`config.mk`:
```
export PLATFORM = asap7
export DESIGN_NAME = spi_slave
export DESIGN_NICKNAME = d
export VERILOG_FILES = /design/src/rtl/spi_slave.sv
export SDC_FILE = /design/constraint.sdc
export NUM_CORES = 1
export LEC_CHECK = 0
export BUFFER_PORTS_ARGS = -buffer_cell BUFx2_ASAP7_75t_R
export CAP_MARGIN = 15
export CORE_MARGIN = 2
export CORE_UTILIZATION = 45
export CORNER = BC
export DETAILED_ROUTE_END_ITERATION = 7
export GPL_TIMING_DRIVEN = 0
export PLACE_DENSITY = 0.67
export SYNTH_ARGS = -nofsm -noshare
export SYNTH_HDL_FRONTEND = slang
export SYNTH_SLANG_ARGS = --single-unit
```
`constraint.sdc`:
```
# times in ps, capacitances in fF
create_clock -name clk -period 161 [get_ports clk]
set_input_delay 24.15 -clock clk [delete_from_list [all_inputs] [get_ports clk]]
set_output_delay 24.15 -clock clk [all_outputs]
set_load 3 [all_outputs]
```
`src/rtl/spi_slave.sv`:
```
// spi_slave: 16-bit SPI slave (SCLK idles high, shift on rise) with synchronized inputs.
// Optional macro SPI_SLAVE_MISO_HIZ_EN tri-states MISO while deselected or idle.
`timescale 1ns/1ps
module spi_slave (
    input  logic        clk,
    input  logic        rst_n,
    input  logic        SS_n,
    input  logic        SCLK,
    input  logic        MOSI,
    output logic        MISO,
    input  logic [15:0] tx_data,
    input  logic        wrt,
    output logic [15:0] rx_data,
    output logic        rdy,
    input  logic        clr_rdy
);
    typedef enum logic {IDLE, ACTIVE} state_t;
    state_t      state, state_nxt;
    logic [2:0]  ss_sync, sclk_sync;
    logic [1:0]  mosi_sync;
    logic        live, armed, done;
    logic [15:0] shift_reg, tx_buf;
    logic [4:0]  bit_cnt;
    logic        ss_fall, ss_rise, sclk_rise, mosi_s;
    logic        load, shift, capture;

    // armed blocks the fake SS_n fall that reset values would otherwise create after reset
    assign ss_fall   = armed & ~ss_sync[1] & ss_sync[2];
    assign ss_rise   = ss_sync[1] & ~ss_sync[2];
    assign sclk_rise = sclk_sync[1] & ~sclk_sync[2];
    assign mosi_s    = mosi_sync[1];

    // input synchronizers; armed only once a real high SS_n sample has been seen
    always_ff @(posedge clk or negedge rst_n)
        if (!rst_n) begin
            ss_sync   <= '1;
            sclk_sync <= '1;
            mosi_sync <= '0;
            live      <= 1'b0;
            armed     <= 1'b0;
        end else begin
            ss_sync   <= {ss_sync[1:0], SS_n};
            sclk_sync <= {sclk_sync[1:0], SCLK};
            mosi_sync <= {mosi_sync[0], MOSI};
            live      <= 1'b1;
            armed     <= armed | (live & ss_sync[0]);
        end

    // state register
    always_ff @(posedge clk or negedge rst_n)
        if (!rst_n) state <= IDLE;
        else state <= state_nxt;

    // next state: leave ACTIVE on deselect or once the full word is in
    always_comb
        state_nxt = (state == IDLE) ? (ss_fall ? ACTIVE : IDLE)
                                    : ((ss_rise || bit_cnt == 5'd16) ? IDLE : ACTIVE);

    // datapath controls; shifting stops at 16 bits so bit_cnt never wraps
    always_comb begin
        load    = (state == IDLE) && ss_fall;
        shift   = (state == ACTIVE) && sclk_rise && !bit_cnt[4];
        capture = shift && (bit_cnt == 5'd15);
    end

    // tx buffer, shifter, bit counter, received word and ready flag
    always_ff @(posedge clk or negedge rst_n)
        if (!rst_n) begin
            tx_buf    <= '0;
            shift_reg <= '0;
            rx_data   <= '0;
            bit_cnt   <= '0;
            done      <= 1'b0;
            rdy       <= 1'b0;
        end else begin
            if (wrt) tx_buf <= tx_data;
            if (load) begin
                shift_reg <= wrt ? tx_data : tx_buf;
                bit_cnt   <= '0;
            end else if (shift) begin
                shift_reg <= {shift_reg[14:0], mosi_s};
                bit_cnt   <= bit_cnt + 5'd1;
            end
            if (capture) rx_data <= {shift_reg[14:0], mosi_s};
            done <= capture;
            rdy  <= done | (rdy & ~clr_rdy & ~load);
        end

`ifdef SPI_SLAVE_MISO_HIZ_EN
    assign MISO = (ss_sync[1] || state == IDLE) ? 1'bz : shift_reg[15];
`else
    assign MISO = shift_reg[15];
`endif
endmodule

```
==> flow_summary.toml <==
[finish]
multi_input_area_sq_um = 15.3
finalInstanceArea_sq_um = 57.0
diodes = 0
final_nets = 440
syn_to_final_growth_pct = 32.5
seqCellArea_sq_um = 25.0
nFillCells = 513
drive_gt1_share_pct = 39.0

[die]
core-area_sq_um = 91.9
die_y_um = 13.8
pin_count = 41
rows = 35
die-width_um = 13.8
die_area_sq_um = 190
start_util_pct = 46.9

[synth]
synth_seq_cells = 66
synth-async-reset-ratio_pct = 100
synth.most_common_cell = "DFFASRHQNx1"
netlist_top_cells_count = "DFFASRHQNx1 (66), OA21x2 (30), INVx1 (28)"
avgSynthCellArea_sq_um = 0.172
synth-seq-area-share_pct = 58.1
syn_area_sq_um = 43.1
netlist.area_leader.share_pct = 58.1
netlist_instances = 251
synth.area.top_cells = "DFFASRHQNx1 (58%), OA21x2 (7.1%), AOI211x1 (5.7%)"
yosys.area.top_type = "DFFASRHQNx1"
ys_warn_count = 1
synthDistinctLibCells = 25
ys.flop_type = "DFFASRHQNx1"

[sta]
maxSlewViolCount = 0
rsz0062_at_grt = "true"
tightest_slew_ps = 274
skew_ps = 3.65
relSlewSlack_pct = 14.5
fin_crit_sh_pct = 108
hold_slack_ps = 3.39
finalHoldViolCount = 0
timing.fmax_mhz = 5750
period_minus_slack_ps = 174
setup_slack_ps = -12.8
setup_violations = 28

[setup_path]
reg2reg_slack_ps = -13
required_ps = 192
r2r-start = "bit_cnt[1]"
ff2ff_path_depth = 5
startpoint_type = "register"
critPathTopFamily = "simple AND/OR/NAND/NOR gates"
path_cells = "OR2x2 -> OR5x2 -> BUFx6f -> OA21x2 -> AOI21x1"
worst-path-buf-inv = 1
worstPathArrival_ps = 205
reg2reg_to = "rx_data[7]"
end_kind = "register"
cpPeakStageDelay_ps = 46
slowest_stage = "OR5x2"
path_class = "reg -> reg"
crit_fanout = 10

[clock_tree]
clk_pin_slew_ps = 23
numCtsBuffers = 9
cts_root_buf = "BUFx2"
insertion_delay_ps = 45
h-tree-depth = 3
cts_tree = "built"
cts.sinks = 66
clock_path_buffers = 2

[power]
power.leakage_nw = 26.9
p_per_area_nw_per_um2 = 25200
total_power_w = 0.00144
ir_drop_v = 0.00700

[grt]
globalRouteTotalUtil_pct = 5.42
grt-ovfl-total = 0
grt_first_pass_wirelength_um = 1360
grt_max_degree = 67
grt_pass1_vias = 2727

[run_status]
status = "finished, violations left"
violations = "setup timing"

[route]
avgRoutedWirePerCell_um = 1.69
dr.pass1.iters = 2
remaining_drc_errors = 0
ant_nets = 0
routed_wl_um = 828
via_count = 2975
drtIter0Drc = 69
avgViaCountPerCell = 6.07

[hold_path]
min_from = "tx_data[1]"
min_to = "tx_buf[1]"
hold_depth = 3
min-delay-path-class = "in -> reg"

[placed_design]
port_buffers = 39
place.gp.congestion = 0.564
dp_hpwl_um = 601
postPlaceCellArea_sq_um = 51.2

[job]
max_cap_viol_count = 0
[worst reg2reg max path, stage delays in order (launching register included)]
cell,delay [ps]
DFFASRHQNx1,45
OR2x2,19
OR5x2,46
BUFx6f,21
OA21x2,20
AOI21x1,9
[where the power goes]
group / total, W / internal (W) / switching (W) / leakage (nW)
clock: 0.000425 / 0.000216 / 0.000209 / 1.20
sequential: 0.000681 / 0.000591 / 0.0000899 / 7.46
combinational: 0.000334 / 0.000179 / 0.000155 / 18.2
total: 0.00144 / 0.000986 / 0.000454 / 26.9
[how the worst max path moves through the flow]
stage	from	end	slack, ps	cells past startpoint
floorplan	bit_cnt[0]	bit_cnt[3]	-17	5
global placement	bit_cnt[4]	rx_data[8]	-26	5
detailed placement	bit_cnt[4]	rx_data[12]	-27	5
CTS	bit_cnt[1]	rx_data[7]	-15	5
global route	bit_cnt[1]	rx_data[7]	-17	5
finish	bit_cnt[1]	rx_data[7]	-13	5
[layer usage]
layer / vias up / part of all wire (%) / track usage, % / wire length [um]
M6: 0 / 0 / 0 / 0
M5: 0 / 4.0 / 2.29 / 33
M3: 120 / 48 / 10.2 / 397
M1: 1135 / - / - / -
M4: 29 / 6.4 / 1.82 / 53
M2: 1691 / 42 / 12.4 / 344
M7: - / 0 / 0 / 0
[repair_timing]
action,CTS,global route
cloned,1,0
setup endpoints to repair,38,38
setup buffers,12,6
pin swaps,3,4
hold endpoints to repair,20,2
hold buffers,29,2
resized for setup,11,0
[per-stage QoR]
step	TNS (ps)	std cells	util [%]	setup slack, ps
finish	-211	490	62.1	-12.8
global route	-375	490	62.1	-17.0
CTS	-265	482	61.4	-15.5
detailed placement	-682	426	55.7	-27.1
global placement	-684	426	55.7	-26.5
floorplan	-355	317	-	-16.6
[cells by family after synthesis]
kind of cell	share of synthesized area, %
other cells	0.102
flops	58.1
xor+xnor	0.745
buf+inv	6.37
compound gates	23.1
simple gates	11.6
[cell usage in the layout (no fill, tap or decap), types with 4 or more instances in the layout]
master,instances
BUFx3,18
INVx1,25
INVx2,4
AOI211x1,14
BUFx6f,6
AO21x1,20
AND5x1,17
OA21x2,30
BUFx2,89
TIEHIx1,67
OAI21x1,4
NOR2x1,6
DFFASRHQNx1,66
NAND2x1,14
AOI21x1,18
[final cells by class]
type,instances,area share (%)
plain buffers,18,3.37
clock buffers,13,2.58
clock inverters,1,0.128
inverters,29,2.33
multi-input cells,137,26.7
flip-flops and latches,66,43.9
well taps,70,3.58
tie cells,67,5.14
repair buffers,89,12.3
No activity file was read; power rests on OpenSTA's default activity.
